This run uses the IHP SG13G2 PDK with a modified .lib file. The gates' delay, capacitance and power values were changed, so the results differ from those of the original IHP SG13G2. The other PDK files (.lef, .gds, wire RC) are unchanged.

**config.mk**
```make
export PLATFORM = ihp-sg13g2
export DESIGN_NAME = i2c_control_unit
export DESIGN_NICKNAME = d
export VERILOG_FILES = /design/src/rtl/i2c_control_unit.sv
export SDC_FILE = /design/constraint.sdc
export NUM_CORES = 1
export LEC_CHECK = 0
export ABC_AREA = 1
export BUFFER_PORTS_ARGS = -buffer_cell sg13g2_buf_2
export CORE_MARGIN = 30
export CORE_UTILIZATION = 51
export DETAILED_ROUTE_END_ITERATION = 8
export LIB_FILES = /design/modified/sg13g2_stdcell_typ_1p20V_25C.lib
export PLACE_DENSITY = 0.86
export SYNTH_ARGS = -nofsm -noshare
export SYNTH_HDL_FRONTEND = slang
export SYNTH_SLANG_ARGS = --single-unit
```
**constraint.sdc**
```tcl
create_clock -name clock -period 1.71 [get_ports clock]
set_clock_uncertainty 0.2 [all_clocks]
set_input_delay 0.2565 -clock clock [delete_from_list [all_inputs] [get_ports clock]]
set_output_delay 0.2565 -clock clock [all_outputs]
set_load 0.01 [all_outputs]
```
**src/rtl/i2c_control_unit.sv**
```systemverilog
// I2C master sequencing controller: SCL generation plus data-unit strobes for one
// single-byte transaction per Go. Optional SCL clock stretching under I2C_CLOCK_STRETCH_EN.
module i2c_control_unit #(
    parameter int CLOCK_FREQUENCY = 100_000_000,
    parameter int BAUD_RATE       = 100_000
) (
    input  logic       clock,
    input  logic       Reset,
    input  logic       Go,
    input  logic       RW,
    input  logic [6:0] Address,
    input  logic [7:0] WriteData,
    input  logic       SDAIn,
    input  logic       SCLIn,
    output logic       SCL,
    output logic       WriteLoad,
    output logic       ReadorWrite,
    output logic       ShiftorHold,
    output logic       Select,
    output logic       StartStopAck,
    output logic [7:0] SentData,
    output logic       Busy,
    output logic       Done,
    output logic       AckError
);

    localparam int QUARTER_RAW = CLOCK_FREQUENCY / (4 * BAUD_RATE);
    localparam int QUARTER     = (QUARTER_RAW < 1) ? 1 : QUARTER_RAW;
    localparam int CNT_W       = (QUARTER > 1) ? $clog2(QUARTER) : 1;
    localparam logic [CNT_W-1:0] CNT_LAST = CNT_W'(QUARTER - 1);

    typedef enum logic [2:0] {
        IDLE, START, ADDR, ADDR_ACK, DATA, DATA_ACK, STOP
    } state_t;

    state_t           state, state_nxt;
    logic [1:0]       q, q_nxt;
    logic [CNT_W-1:0] cnt, cnt_nxt;
    logic [2:0]       bit_idx, bit_nxt;
    logic             rw_lat, rw_nxt;
    logic [7:0]       wdata_lat, wdata_nxt;
    logic [7:0]       sent_nxt;
    logic             ack_err_nxt;
    logic             scl_nxt, wl_nxt, rdwr_nxt, sh_nxt, sel_nxt, ssa_nxt;
    logic             busy_nxt, done_nxt;
    logic             hold, advance, quarter_end, bit_end, last_nxt;

`ifdef I2C_CLOCK_STRETCH_EN
    // A slave holding SCL low freezes the quarter counter during the high phase.
    always_comb begin
        hold = 1'b0;
        if (state != IDLE && !SCLIn)
            hold = q[1] || (state == STOP && q != 2'd0);
    end
`else
    logic unused_sclin;
    assign unused_sclin = SCLIn;
    assign hold = 1'b0;
`endif

    always_ff @(posedge clock or negedge Reset) begin
        if (!Reset) begin
            state        <= IDLE;
            q            <= 2'd0;
            cnt          <= '0;
            bit_idx      <= 3'd0;
            rw_lat       <= 1'b0;
            wdata_lat    <= 8'd0;
            SentData     <= 8'd0;
            AckError     <= 1'b0;
            SCL          <= 1'b1;
            StartStopAck <= 1'b1;
            ReadorWrite  <= 1'b0;
            Select       <= 1'b0;
            ShiftorHold  <= 1'b0;
            WriteLoad    <= 1'b0;
            Busy         <= 1'b0;
            Done         <= 1'b0;
        end else begin
            state        <= state_nxt;
            q            <= q_nxt;
            cnt          <= cnt_nxt;
            bit_idx      <= bit_nxt;
            rw_lat       <= rw_nxt;
            wdata_lat    <= wdata_nxt;
            SentData     <= sent_nxt;
            AckError     <= ack_err_nxt;
            SCL          <= scl_nxt;
            StartStopAck <= ssa_nxt;
            ReadorWrite  <= rdwr_nxt;
            Select       <= sel_nxt;
            ShiftorHold  <= sh_nxt;
            WriteLoad    <= wl_nxt;
            Busy         <= busy_nxt;
            Done         <= done_nxt;
        end
    end

    always_comb begin
        state_nxt   = state;
        q_nxt       = q;
        cnt_nxt     = cnt;
        bit_nxt     = bit_idx;
        rw_nxt      = rw_lat;
        wdata_nxt   = wdata_lat;
        sent_nxt    = SentData;
        ack_err_nxt = AckError;
        done_nxt    = 1'b0;
        advance     = (state != IDLE) && !hold;
        quarter_end = (cnt == CNT_LAST);
        bit_end     = quarter_end && (q == 2'd3);

        if (state == IDLE) begin
            if (Go) begin
                state_nxt   = START;
                q_nxt       = 2'd0;
                cnt_nxt     = '0;
                bit_nxt     = 3'd0;
                rw_nxt      = RW;
                wdata_nxt   = WriteData;
                sent_nxt    = {Address, RW};
                ack_err_nxt = 1'b0;
            end
        end else if (advance) begin
            if (quarter_end) begin
                cnt_nxt = '0;
                q_nxt   = q + 2'd1;
            end else begin
                cnt_nxt = cnt + 1'b1;
            end
            // Slave acknowledge is sampled late in the SCL high phase.
            if ((state == ADDR_ACK || (state == DATA_ACK && !rw_lat)) &&
                q == 2'd2 && quarter_end) begin
                if (SDAIn)
                    ack_err_nxt = 1'b1;
                else if (state == ADDR_ACK)
                    sent_nxt = wdata_lat;
            end
            if (bit_end) begin
                case (state)
                    START: begin
                        state_nxt = ADDR;
                        bit_nxt   = 3'd0;
                    end
                    ADDR: begin
                        bit_nxt = bit_idx + 3'd1;
                        if (bit_idx == 3'd7) state_nxt = ADDR_ACK;
                    end
                    ADDR_ACK: begin
                        state_nxt = AckError ? STOP : DATA;
                        bit_nxt   = 3'd0;
                    end
                    DATA: begin
                        bit_nxt = bit_idx + 3'd1;
                        if (bit_idx == 3'd7) state_nxt = DATA_ACK;
                    end
                    DATA_ACK: state_nxt = STOP;
                    STOP: begin
                        state_nxt = IDLE;
                        done_nxt  = 1'b1;
                    end
                    default: state_nxt = IDLE;
                endcase
            end
        end

        // Outputs are decoded from the position being entered so they register in step with it.
        last_nxt = (cnt_nxt == CNT_LAST);
        scl_nxt  = 1'b1;
        ssa_nxt  = 1'b1;
        rdwr_nxt = 1'b0;
        sel_nxt  = 1'b0;
        wl_nxt   = 1'b0;
        sh_nxt   = 1'b0;
        case (state_nxt)
            START: begin
                rdwr_nxt = 1'b1;
                ssa_nxt  = !q_nxt[1];
                wl_nxt   = (q_nxt == 2'd3) && last_nxt;
            end
            ADDR: begin
                scl_nxt  = q_nxt[1];
                sel_nxt  = 1'b1;
                rdwr_nxt = 1'b1;
                sh_nxt   = (q_nxt == 2'd0) && last_nxt && (bit_nxt != 3'd0);
            end
            ADDR_ACK: begin
                scl_nxt = q_nxt[1];
                wl_nxt  = (q_nxt == 2'd3) && last_nxt && !ack_err_nxt;
            end
            DATA: begin
                scl_nxt = q_nxt[1];
                sel_nxt = 1'b1;
                if (rw_nxt) begin
                    sh_nxt = (q_nxt == 2'd2) && last_nxt;
                end else begin
                    rdwr_nxt = 1'b1;
                    sh_nxt   = (q_nxt == 2'd0) && last_nxt && (bit_nxt != 3'd0);
                end
            end
            DATA_ACK: begin
                scl_nxt  = q_nxt[1];
                rdwr_nxt = rw_nxt;
            end
            STOP: begin
                rdwr_nxt = 1'b1;
                scl_nxt  = (q_nxt != 2'd0);
                ssa_nxt  = q_nxt[1];
            end
            default: ;
        endcase
        // A held position must not repeat its strobe.
        if (hold) begin
            wl_nxt = 1'b0;
            sh_nxt = 1'b0;
        end
        busy_nxt = (state_nxt != IDLE);
    end

endmodule

```
**ihp-sg13g2_excerpts/config.mk**
```make
# Some lines of ihp-sg13g2/config.mk
# A value set with ?= is a default, which the design's own settings replace.
export DONT_USE_CELLS += \
sg13g2_lgcp_1 \
sg13g2_sighold \
sg13g2_slgcp_1 \
sg13g2_dfrbp_2
export MIN_ROUTING_LAYER    ?= Metal2
export MAX_ROUTING_LAYER    ?= Metal5
```
**ihp-sg13g2_excerpts/tech.lef**
```lef
# Some lines of ihp-sg13g2/lef/sg13g2_tech.lef
LAYER Metal1
  TYPE ROUTING ;
  DIRECTION HORIZONTAL ;
  PITCH 0.42 ;
  WIDTH 0.16 ;
END Metal1
LAYER Metal2
  TYPE ROUTING ;
  DIRECTION VERTICAL ;
  PITCH 0.48 ;
  WIDTH 0.20 ;
END Metal2
LAYER Metal3
  TYPE ROUTING ;
  DIRECTION HORIZONTAL ;
  PITCH 0.42 ;
  WIDTH 0.20 ;
END Metal3
LAYER Metal4
  TYPE ROUTING ;
  DIRECTION VERTICAL ;
  PITCH 0.48 ;
  WIDTH 0.20 ;
END Metal4
LAYER Metal5
  TYPE ROUTING ;
  DIRECTION HORIZONTAL ;
  PITCH 0.42 ;
  WIDTH 0.20 ;
END Metal5
# Some lines of ihp-sg13g2/lef/sg13g2_stdcell.lef
SITE CoreSite
  CLASS CORE ;
  SIZE 0.48 BY 3.78 ;
END CoreSite
```
**ihp-sg13g2_excerpts/setRC.tcl**
```tcl
# Some lines of ihp-sg13g2/setRC.tcl
# kohm/um and pF/um, for estimates until the routed wires are extracted.
set_layer_rc -layer Metal2 -resistance 2.53519E-03 -capacitance 1.69121E-04
set_layer_rc -layer Metal3 -resistance 1.54329E-03 -capacitance 1.82832E-04
set_layer_rc -layer Metal4 -resistance 6.31424E-04 -capacitance 1.66454E-04
set_layer_rc -layer Metal5 -resistance 6.84051E-04 -capacitance 8.57431E-05
set_wire_rc -signal -resistance 2.07259E-03 -capacitance 1.73072E-04
set_wire_rc -clock -resistance 2.48603E-03 -capacitance 1.44812E-04
```
**ihp-sg13g2_excerpts/modified/cells.lib**
```liberty
/* Modified .lib (not the original IHP SG13G2 values) */
/* Excerpt of the modified library that the flow read. It holds, for a selection of cell families,
   the type with the most total area after synthesis. It also covers part of the worst setup path
   after synthesis. Some of that path's arcs have their delay table, with only the index points near
   the path's slews and loads. The other tables are samples, cut to their first index points. Other
   cells, attributes and tables are omitted. */
/* /design/modified/sg13g2_stdcell_typ_1p20V_25C.lib (modified) */
library (sg13g2_stdcell_typ_1p20V_25C) {
  delay_model : table_lookup;
  capacitive_load_unit (1,pf);
  leakage_power_unit : "1pW";
  time_unit : "1ns";
  voltage_unit : "1V";
  nom_voltage : 1.2;
  power_lut_template (POWER_7x7ds1) {
    variable_1 : input_transition_time;
    variable_2 : total_output_net_capacitance;
  }
  lu_table_template (TIMING_DELAY_7x7ds1) {
    variable_1 : input_net_transition;
    variable_2 : total_output_net_capacitance;
  }
  power_lut_template (passive_POWER_7x1ds1) {
    variable_1 : input_transition_time;
  }
  cell (sg13g2_a21oi_1) {
    area : 9.072;
    cell_leakage_power : 41.2117;
    pin (Y) {
      direction : "output";
      function : "!((A1*A2)+B1)";
      max_capacitance : 0.3;
      internal_power () {
        related_pin : "B1";
        rise_power (POWER_7x7ds1) {
          index_1 ("0.0186, 0.0966, 0.174");
          index_2 ("0.001, 0.0234");
          values ( \
            "0.00337331, 0.00404636", \
            "0.0032839, 0.00367202", \
            "0.00351554, 0.00355687" \
          );
        }
      }
    }
    pin (A1) {
      direction : "input";
      capacitance : 0.00331531;
    }
    pin (A2) {
      direction : "input";
      capacitance : 0.00335444;
    }
    pin (B1) {
      direction : "input";
      capacitance : 0.00316612;
    }
  }
  cell (sg13g2_a21oi_2) {
    area : 14.5152;
    pin (Y) {
      direction : "output";
      function : "!((A1*A2)+B1)";
      max_capacitance : 0.6;
      timing () {
        related_pin : "A1";
        timing_sense : negative_unate;
        timing_type : combinational;
        cell_fall (TIMING_DELAY_7x7ds1) {
          index_1 ("0.174, 0.3294, 0.6408");
          index_2 ("0.001, 0.0468, 0.078");
          values ( \
            "0.105672, 0.278361, 0.367938", \
            "0.136172, 0.354836, 0.459217", \
            "0.178688, 0.468794, 0.60057" \
          );
        }
      }
    }
    pin (A1) {
      direction : "input";
      capacitance : 0.00639434;
    }
    pin (A2) {
      direction : "input";
      capacitance : 0.00668831;
    }
    pin (B1) {
      direction : "input";
      capacitance : 0.00620412;
    }
  }
  cell (sg13g2_and3_1) {
    area : 12.7008;
    cell_leakage_power : 79.1975;
    pin (X) {
      direction : "output";
      function : "(A*B*C)";
      max_capacitance : 0.3;
      timing () {
        related_pin : "A";
        timing_sense : positive_unate;
        timing_type : combinational;
        cell_rise (TIMING_DELAY_7x7ds1) {
          index_1 ("0.0186, 0.0966");
          index_2 ("0.001, 0.0234");
          values ( \
            "0.0899004, 0.165508", \
            "0.1217, 0.197818" \
          );
        }
      }
    }
    pin (A) {
      direction : "input";
      capacitance : 0.00233286;
    }
    pin (B) {
      direction : "input";
      capacitance : 0.00231326;
    }
    pin (C) {
      direction : "input";
      capacitance : 0.00232068;
    }
  }
  cell (sg13g2_buf_1) {
    area : 7.2576;
    cell_leakage_power : 60.6744;
    pin (X) {
      direction : "output";
      function : "A";
      max_capacitance : 0.3;
      timing () {
        related_pin : "A";
        timing_sense : positive_unate;
        timing_type : combinational;
        cell_rise (TIMING_DELAY_7x7ds1) {
          index_1 ("0.0186, 0.0966, 0.174");
          index_2 ("0.001, 0.0234, 0.039");
          values ( \
            "0.0457248, 0.10609, 0.14618", \
            "0.0763364, 0.13729, 0.177445", \
            "0.095485, 0.157117, 0.197196" \
          );
        }
      }
    }
    pin (A) {
      direction : "input";
      capacitance : 0.00237656;
    }
  }
  cell (sg13g2_dfrbpq_1) {
    area : 48.9888;
    cell_leakage_power : 199.101;
    pin (Q) {
      direction : "output";
      function : "IQ";
      max_capacitance : 0.3;
      timing () {
        related_pin : "CLK";
        timing_sense : non_unate;
        timing_type : rising_edge;
        cell_rise (TIMING_DELAY_7x7ds1) {
          index_1 ("0.0186, 0.0966, 0.174");
          index_2 ("0.001, 0.0234, 0.039");
          values ( \
            "0.176633, 0.250358, 0.299305", \
            "0.219088, 0.293463, 0.342541", \
            "0.248094, 0.322332, 0.371398" \
          );
        }
      }
    }
    pin (CLK) {
      direction : "input";
      capacitance : 0.00221574;
      internal_power () {
        rise_power (passive_POWER_7x1ds1) {
          index_1 ("0.0186, 0.0966, 0.174");
          values ( \
            "0.0152446, 0.0147115, 0.0147479" \
          );
        }
      }
    }
    pin (D) {
      direction : "input";
      capacitance : 0.0011357;
    }
    pin (RESET_B) {
      direction : "input";
      capacitance : 0.00406933;
    }
    ff (IQ,IQN) {
      clear : "RESET_B'";
      clocked_on : "CLK";
      next_state : "D";
    }
  }
  cell (sg13g2_inv_1) {
    area : 5.4432;
    cell_leakage_power : 32.1316;
    pin (Y) {
      direction : "output";
      function : "!(A)";
      max_capacitance : 0.3;
    }
    pin (A) {
      direction : "input";
      capacitance : 0.00223661;
    }
  }
  cell (sg13g2_inv_2) {
    area : 7.2576;
    pin (Y) {
      direction : "output";
      function : "!(A)";
      max_capacitance : 0.6;
      timing () {
        related_pin : "A";
        timing_sense : negative_unate;
        timing_type : combinational;
        cell_rise (TIMING_DELAY_7x7ds1) {
          index_1 ("0.0186, 0.0966");
          index_2 ("0.001, 0.0468");
          values ( \
            "0.015736, 0.0741858", \
            "0.0296239, 0.11151" \
          );
        }
      }
    }
    pin (A) {
      direction : "input";
      capacitance : 0.00442641;
    }
  }
  cell (sg13g2_nand2_1) {
    area : 7.2576;
    cell_leakage_power : 56.0595;
    pin (Y) {
      direction : "output";
      function : "!(A*B)";
      max_capacitance : 0.3;
    }
    pin (A) {
      direction : "input";
      capacitance : 0.00285707;
    }
    pin (B) {
      direction : "input";
      capacitance : 0.00294834;
    }
  }
  cell (sg13g2_nand2_2) {
    area : 10.8864;
    pin (Y) {
      direction : "output";
      function : "!(A*B)";
      max_capacitance : 0.6;
      timing () {
        related_pin : "B";
        timing_sense : negative_unate;
        timing_type : combinational;
        cell_fall (TIMING_DELAY_7x7ds1) {
          index_1 ("0.0186, 0.0966");
          index_2 ("0.001, 0.0468");
          values ( \
            "0.0446079, 0.177136", \
            "0.0762828, 0.226303" \
          );
        }
      }
    }
    pin (A) {
      direction : "input";
      capacitance : 0.0055357;
    }
    pin (B) {
      direction : "input";
      capacitance : 0.005656;
    }
  }
  cell (sg13g2_nor2_1) {
    area : 7.2576;
    cell_leakage_power : 58.0465;
    pin (Y) {
      direction : "output";
      function : "!(A+B)";
      max_capacitance : 0.3;
      internal_power () {
        related_pin : "B";
        rise_power (POWER_7x7ds1) {
          index_1 ("0.0186, 0.0966, 0.174");
          index_2 ("0.001, 0.0234, 0.039");
          values ( \
            "0.00281261, 0.00333868, 0.00334184", \
            "0.00270757, 0.00301975, 0.00306447", \
            "0.0029016, 0.0029919, 0.00301587" \
          );
        }
      }
    }
    pin (A) {
      direction : "input";
      capacitance : 0.00304068;
    }
    pin (B) {
      direction : "input";
      capacitance : 0.00291906;
    }
  }
  cell (sg13g2_nor2_2) {
    area : 10.8864;
    pin (Y) {
      direction : "output";
      function : "!(A+B)";
      max_capacitance : 0.3;
      timing () {
        related_pin : "B";
        timing_sense : negative_unate;
        timing_type : combinational;
        cell_rise (TIMING_DELAY_7x7ds1) {
          index_1 ("0.0186, 0.0966, 0.174, 0.3294");
          index_2 ("0.001, 0.0234, 0.039");
          values ( \
            "0.034167, 0.109249, 0.159473", \
            "0.0567434, 0.146566, 0.197918", \
            "0.0683606, 0.177774, 0.233668", \
            "0.0844716, 0.225497, 0.293356" \
          );
        }
      }
    }
    pin (A) {
      direction : "input";
      capacitance : 0.00580332;
    }
    pin (B) {
      direction : "input";
      capacitance : 0.00560432;
    }
  }
  cell (sg13g2_o21ai_1) {
    area : 9.072;
    cell_leakage_power : 45.5904;
    pin (Y) {
      direction : "output";
      function : "!((A1+A2)*B1)";
      max_capacitance : 0.3;
      timing () {
        related_pin : "A1";
        timing_sense : negative_unate;
        timing_type : combinational;
        cell_rise (TIMING_DELAY_7x7ds1) {
          index_1 ("0.0186, 0.0966, 0.174");
          index_2 ("0.001, 0.0234, 0.039");
          values ( \
            "0.0922413, 0.308605, 0.456758", \
            "0.131581, 0.353324, 0.501867", \
            "0.15716, 0.391596, 0.540683" \
          );
        }
      }
    }
    pin (A1) {
      direction : "input";
      capacitance : 0.00276467;
    }
    pin (A2) {
      direction : "input";
      capacitance : 0.00273929;
    }
    pin (B1) {
      direction : "input";
      capacitance : 0.0026319;
    }
  }
  cell (sg13g2_or2_1) {
    area : 9.072;
    cell_leakage_power : 52.8517;
    pin (X) {
      direction : "output";
      function : "(A+B)";
      max_capacitance : 0.3;
      timing () {
        related_pin : "A";
        timing_sense : positive_unate;
        timing_type : combinational;
        cell_rise (TIMING_DELAY_7x7ds1) {
          index_1 ("0.0186, 0.0966, 0.174");
          index_2 ("0.001, 0.0234");
          values ( \
            "0.0721494, 0.156596", \
            "0.119719, 0.204836", \
            "0.150396, 0.236626" \
          );
        }
      }
    }
    pin (A) {
      direction : "input";
      capacitance : 0.00274031;
    }
    pin (B) {
      direction : "input";
      capacitance : 0.0025498;
    }
  }
  cell (sg13g2_xnor2_1) {
    area : 14.5152;
    cell_leakage_power : 91.5405;
    pin (Y) {
      direction : "output";
      function : "!(A^B)";
      max_capacitance : 0.3;
      timing () {
        related_pin : "A";
        timing_sense : non_unate;
        timing_type : combinational;
        cell_rise (TIMING_DELAY_7x7ds1) {
          index_1 ("0.0186, 0.0966, 0.174");
          index_2 ("0.001, 0.0234");
          values ( \
            "0.0511323, 0.17523", \
            "0.0770215, 0.205468", \
            "0.0931044, 0.231585" \
          );
        }
      }
    }
    pin (A) {
      direction : "input";
      capacitance : 0.00494718;
    }
    pin (B) {
      direction : "input";
      capacitance : 0.00447771;
    }
  }
}
```
Results with the modified .lib:
======== After elaboration in Yosys (flattened, before gate mapping) ========
Cells that the tools add are included.
cells by class
  reductions and logical operators ........ 29
  add/sub/neg operators ................... 3
  muxes and demuxes ....................... 46
  eq/ne operators ......................... 21
operator list
  kind                 number
  $mux 8               10
  $mux 3               10
  $eq 3x3->1 const B   7
  $eq 8x8->1 const B   2
  $pmux 3 s5           1
  $mux 1               14
  $eq 3x2->1 const B   4
  $mux 2               5
  $logic_and 1x1->1    9
  $reduce_bool 3->1    3
  $add 8x1->8 const B  1
  $eq 2x2->1 const B   4
  $pmux 1 s2           4
  $reduce_bool 2->1    4
  $eq 3x1->1 const B   2
  $pmux 3 s2           1
  $reduce_or 2->1      3
  $reduce_and 5->1     1
  $reduce_or 4->1      1
  $add 3x1->3 const B  1
  $logic_not 1->1      3
  $logic_not 3->1      1
  $pmux 1 s3           1
  $reduce_or 3->1      1
  other kinds (6)      6
storage, ports and cells
  output and inout bits ................... 17
  logic and storage cells ................. 115
  flip-flop bits (word level) ............. 42
  bits of input ports ..................... 21

======== Longest topological paths before layout ========
  depth after elaboration ................. 11
  gate-level depth with buffers ........... 16

======== Worst setup path before layout ========
OpenSTA, ideal clock, no wires.
  kind .................................... register -> register
  start ................................... reg cnt[0]
  end ..................................... reg ShiftorHold
  setup slack ............................. -0.040 ns
  buffers on the path ..................... 0
  arrival time ............................ 1.416 ns
  stages on the path, launching flop included .. 14
  cell sequence ........................... dfrbpq_1 nand2_2 nor2_2 nand2_2 nor3_2 a21oi_2 nor2_2 nor2_1 inv_2 nand2_2 nor2_2 nor2b_2 nor2b_2 nor2b_2
on the way
  longest elaborated chain between the ends .. 9
  elaborated cells on any way between the ends .. 27
  classes of those cells .................. add/sub: 1; eq/ne: 5; mux: 15; reduce/logical: 6
RTL lines
  element                                                        RTL line  source
  start, declared                                                38        logic [CNT_W-1:0] cnt, cnt_nxt;
  start signal, assigned                                         82        cnt <= cnt_nxt;
  $add 8x1->8 / $eq 8x8->1 (equally long branches)               129, 110
  $mux 8, or another cell as far along                           125       if (quarter_end) begin
  $mux 8, or another cell as far along                           124       end else if (advance) begin
  $mux 8, or another cell as far along                           113       if (state == IDLE) begin
  $eq 8x8->1, or another cell as far along                       168       last_nxt = (cnt_nxt == CNT_LAST);
  $logic_and 1x1->1 / $reduce_bool 3->1 (equally long branches)  185, 198
  $logic_and 1x1->1                                              185, 198
  $mux 1                                                         194       if (rw_nxt) begin
  $pmux 1 s2 (*)                                                 175       case (state_nxt)
  net sh_nxt                                                     44        logic scl_nxt, wl_nxt, rdwr_nxt, sh_nxt, sel_nxt, ssa_nxt;
  end signal, assigned                                           92        ShiftorHold <= sh_nxt;
  end, declared                                                  18        output logic ShiftorHold,
Mark *: on every way through the listed nets, which the timed path passes. The rest lies on a longest branch.
A chain may end at the register's enable or synchronous reset.

======== Worst setup path in the final report ========
  start ................................... reg cnt[3]
  end ..................................... reg ShiftorHold
The elaborated chain is that of the path after synthesis.

======== Use of the excerpt's cells after synthesis ========
instances and area
  cell              number  area (um^2)
  dfrbpq_1          42      2,057.5
  a21oi_1           42      381.0
  nor2_1            51      370.1
  inv_1             39      212.3
  nand2_1           19      137.9
  nor2_2            10      108.9
  nand2_2           8       87.1
  o21ai_1           7       63.5
  buf_1             6       43.5
  inv_2             5       36.3
  a21oi_2           2       29.0
  xnor2_1           2       29.0
  and3_1            1       12.7
  or2_1             1       9.1
  other types (12)  36      371.9
  all cells         271     3,949.9

======== Cell delays on the worst setup path before layout ========
OpenSTA, ideal clock, no wires.
launch
  kind .................................... register -> register
  clock arrival at the launching flip-flop .. 0.0000 ns
arcs
  cell      timing arc  edge in and out  slew at the input (ns)  load (pF)  cell delay (ns)  output arrival (ns)
  dfrbpq_1  CLK to Q    rise to rise     0.0000                  0.0177     0.2212           0.2212
  nand2_2   B to Y      rise to fall     0.0917                  0.0055     0.0888           0.3100
  nor2_2    B to Y      fall to rise     0.0484                  0.0059     0.0604           0.3704
  nand2_2   B to Y      rise to fall     0.0524                  0.0132     0.0957           0.4662
  nor3_2    C to Y      fall to rise     0.0747                  0.0385     0.2597           0.7258
  a21oi_2   A1 to Y     rise to fall     0.3001                  0.0055     0.1509           0.8767
  nor2_2    B to Y      fall to rise     0.1047                  0.0170     0.1236           1.0003
  nor2_1    B to Y      rise to fall     0.1083                  0.0077     0.0757           1.0760
  inv_2     A to Y      fall to rise     0.0619                  0.0086     0.0354           1.1114
  nand2_2   A to Y      rise to fall     0.0290                  0.0083     0.0626           1.1740
  nor2_2    B to Y      fall to rise     0.0617                  0.0027     0.0530           1.2270
  nor2b_2   B_N to Y    rise to rise     0.0416                  0.0058     0.1145           1.3415
  nor2b_2   A to Y      rise to fall     0.0483                  0.0055     0.0373           1.3788
  nor2b_2   A to Y      fall to rise     0.0300                  0.0011     0.0375           1.4163
end of the path
  arrival time ............................ 1.4163 ns
  required time ........................... 1.3764 ns
  setup slack ............................. -0.0399 ns

Results with the modified .lib:
==> impl_metrics.yaml <==
grt:
  track_usage_pct: 5.375
  use_metal2_pct: 15.15
  grt_max_degree: 9
  overflow: 0
  busiest_layer: "Metal2"
  antenna_found_initial: 0
  grt_use_metal3_pct: 7.238
  grt_pass1_wl_microns: 13010
  use_metal4_pct: 0
  grt_pass1_vias: 2080
clock_tree:
  root_buffer: "buf_4"
  path_clk_slew_ns: 0.04
  ctsLongestPathBuffers: 2
  cts_tree: "built"
  htree_num_levels: 3
  numCtsBuffers: 9
  ctsHoldBuffers: 0
  clock-sinks: 42
  clk_latency_ns: 0.21
logic_synthesis:
  yosys_warnings: 1
  synthFlopType: "dfrbpq_1"
  syn_area_per_cell_sq_um: 14.58
  synth.net_count: 292
  synth-seq-area-share_pct: 52.09
  synthesis.area_sq_mm: 0.003950
  yosys_register_bits: 42
  yosysUniqueCellTypes: 26
  synth_area_leader_cell: "dfrbpq_1"
  synth_top_cell_area_share_pct: 52.09
  synth_cells: 271
  ys_top_cells_by_area: "dfrbpq_1, a21oi_1, nor2_1, inv_1, nand2_1"
place:
  gp_congestion: 0.4957
  dp_hpwl_microns: 6224
  port-buffer-count: 36
worst_setup_path:
  r2r_setup_slack_ns: -0.13
  arrival_ns: 1.72
  slowest_stage: "dfrbpq_2"
  worst_path_most_repeated_cell: "nor2_2"
  timing.critical_path.slowest_cell_delay_ns: 0.22
  worstRegToRegCells: 14
  worstReg2RegStart: "cnt[3]"
  cp-start-kind: "flop"
  r2r_end: "ShiftorHold"
  crit_chain: "nand2_2, nor2_2, nand2_2, nor3_2, buf_2, a21oi_2, nor2_2, nor2_2, inv_2, nand2_2, nor2_2, nor2b_2, nor2b_2, nor2b_2"
  end_kind: "flop"
  crit_fanout: 4
  worstSetupPathType: "flop to flop"
  worstPathRequired_ns: 1.59
drt:
  drc_errors: 0
  wl_per_cell_microns: 22.19
  vias_per_cell: 5.550
  wirelength_microns: 9076
  first_pass_iters: 4
  ant_nets: 0
  vias: 2270
  dr.first_iter.drc_count: 118
power_and_ir_drop:
  peakVddDrop_mv: 9.956
  power_uw: 3487
  power_density_mw_per_mm2: 661.2
  leakagePower_uw: 0.08249
timing:
  timing.final.crit_share_pct: 107.4
  finalSetupViolCount: 11
  holdWs_ns: 0.04437
  tns_ns: -0.5323
  tightest_slew_ns: 0.2220
  drv_slew: 0
  fanout_violations: 0
  slew_headroom_pct: 91.15
  final.min_clock_period_ns: 1.836
  fmax_mhz: 544.6
  finalHoldViolCount: 0
  rsz0062_at_grt: "yes"
  fin_ws_ns: -0.1261
layout:
  multiInputGateArea_sq_mm: 0.001696
  diodes: 0
  fin_util_pct: 69.45
  area.sequential_sq_mm: 0.002072
  nets: 426
  layout.cells.most_common: "buf_1"
  fillers: 345
  drive_gt1_share_pct: 30.32
  area_growth_pct: 33.53
  final_cell_mix: "buf_1, nor2_1, buf_2"
floorplan:
  die-area_sq_mm: 0.02191
  dieWidth_microns: 148.0
  rows: 23
  die_h_microns: 148.0
  taps: 0
  start_util_pct: 52.01
  io_pins: 38
  core_area_sq_mm: 0.007595
hold_path:
  hold_path_end: "wdata_lat[5]"
  hold_path_class: "input port to flop"
  hold_path_depth: 3
  min-delay-start: "WriteData[5]"
flow_run:
  drv_cap: 0
outcome:
  violations: "negative setup slack"
  outcome: "finished, violations left"
## cells by family after synthesis
| family | after synthesis | synth area share, % |
|---|---|---|
| simple gates | 123 | 26.96 |
| xor+xnor | 2 | 0.7350 |
| compound gates | 53 | 12.54 |
| flops | 42 | 52.09 |
| buf+inv | 51 | 7.671 |
## cell type report
cell class / instances / area share [%]
clock buffer: 15 / 3.302
inverter: 45 / 5.126
multi-input combinational: 178 / 32.16
sequential: 42 / 39.28
timing repair buffer: 129 / 20.12
## cell usage after synthesis, types with 4 or more instances
library cell  number
a21oi_1           42
buf_1              6
dfrbpq_1          42
inv_1             39
inv_2              5
nand2_1           19
nand2_2            8
nand2b_1           4
nor2_1            51
nor2_2            10
nor2b_1            7
nor2b_2            4
nor3_1             8
o21ai_1            7
## flip-flops by register name, indices dropped and copies added, names as in the netlist
signal and count:
AckError 1, Busy 1, Done 1, ReadorWrite 1, SCL 1, Select 1
SentData 8, ShiftorHold 1, StartStopAck 1, WriteLoad 1, bit_idx 3, cnt 8
q 2, rw_lat 1, state 3, wdata_lat 8
## worst max-delay path, delay by kind of cell, from the launching register on
kind	cells	cell delay [ns]
AND/OR/NAND/NOR	11	1.02
flip-flops	1	0.22
buffers and inverters	2	0.18
AO/OA/AOI/OAI	1	0.10
## power breakdown
part	total [uW]	internal [uW]	switching, uW
clock	473	262	211
sequential	2350	2270	77.0
combinational	669	322	347
total	3490	2850	634
## how the worst max path moves through the flow
stage	startpoint	endpoint	slack, ns	cells after the start
final	cnt[3]	ShiftorHold	-0.13	14
after CTS	cnt[1]	WriteLoad	-0.06	13
after detailed placement	cnt[0]	ShiftorHold	-0.12	14
after floorplan	cnt[0]	ShiftorHold	-0.04	13
after global routing	cnt[0]	ShiftorHold	-0.24	13
after global placement	cnt[0]	ShiftorHold	-0.05	13
## metal layers
metal	vias to the layer above	wire (microns)	part of all wire [%]
Metal1	1170	-	-
Metal2	1013	5342	59
Metal3	87	3297	36
Metal4	0	435	4.8
Metal5	-	0	0
## per-stage QoR
step	area, sq um	cells	worst slack [ns]
global route	5274	409	-0.2390
floorplan	3950	271	-0.03989
finish	5274	409	-0.1261
detailed placement	4741	367	-0.1152
global placement	4741	367	-0.05147
CTS	5118	403	-0.06336
## timing repair
action                     CTS  global route
setup endpoints to repair   11            17
gates resized for setup     14            29
setup buffers               21             7
pin swaps                    9             9
No activity file was read; power rests on OpenSTA's default activity.
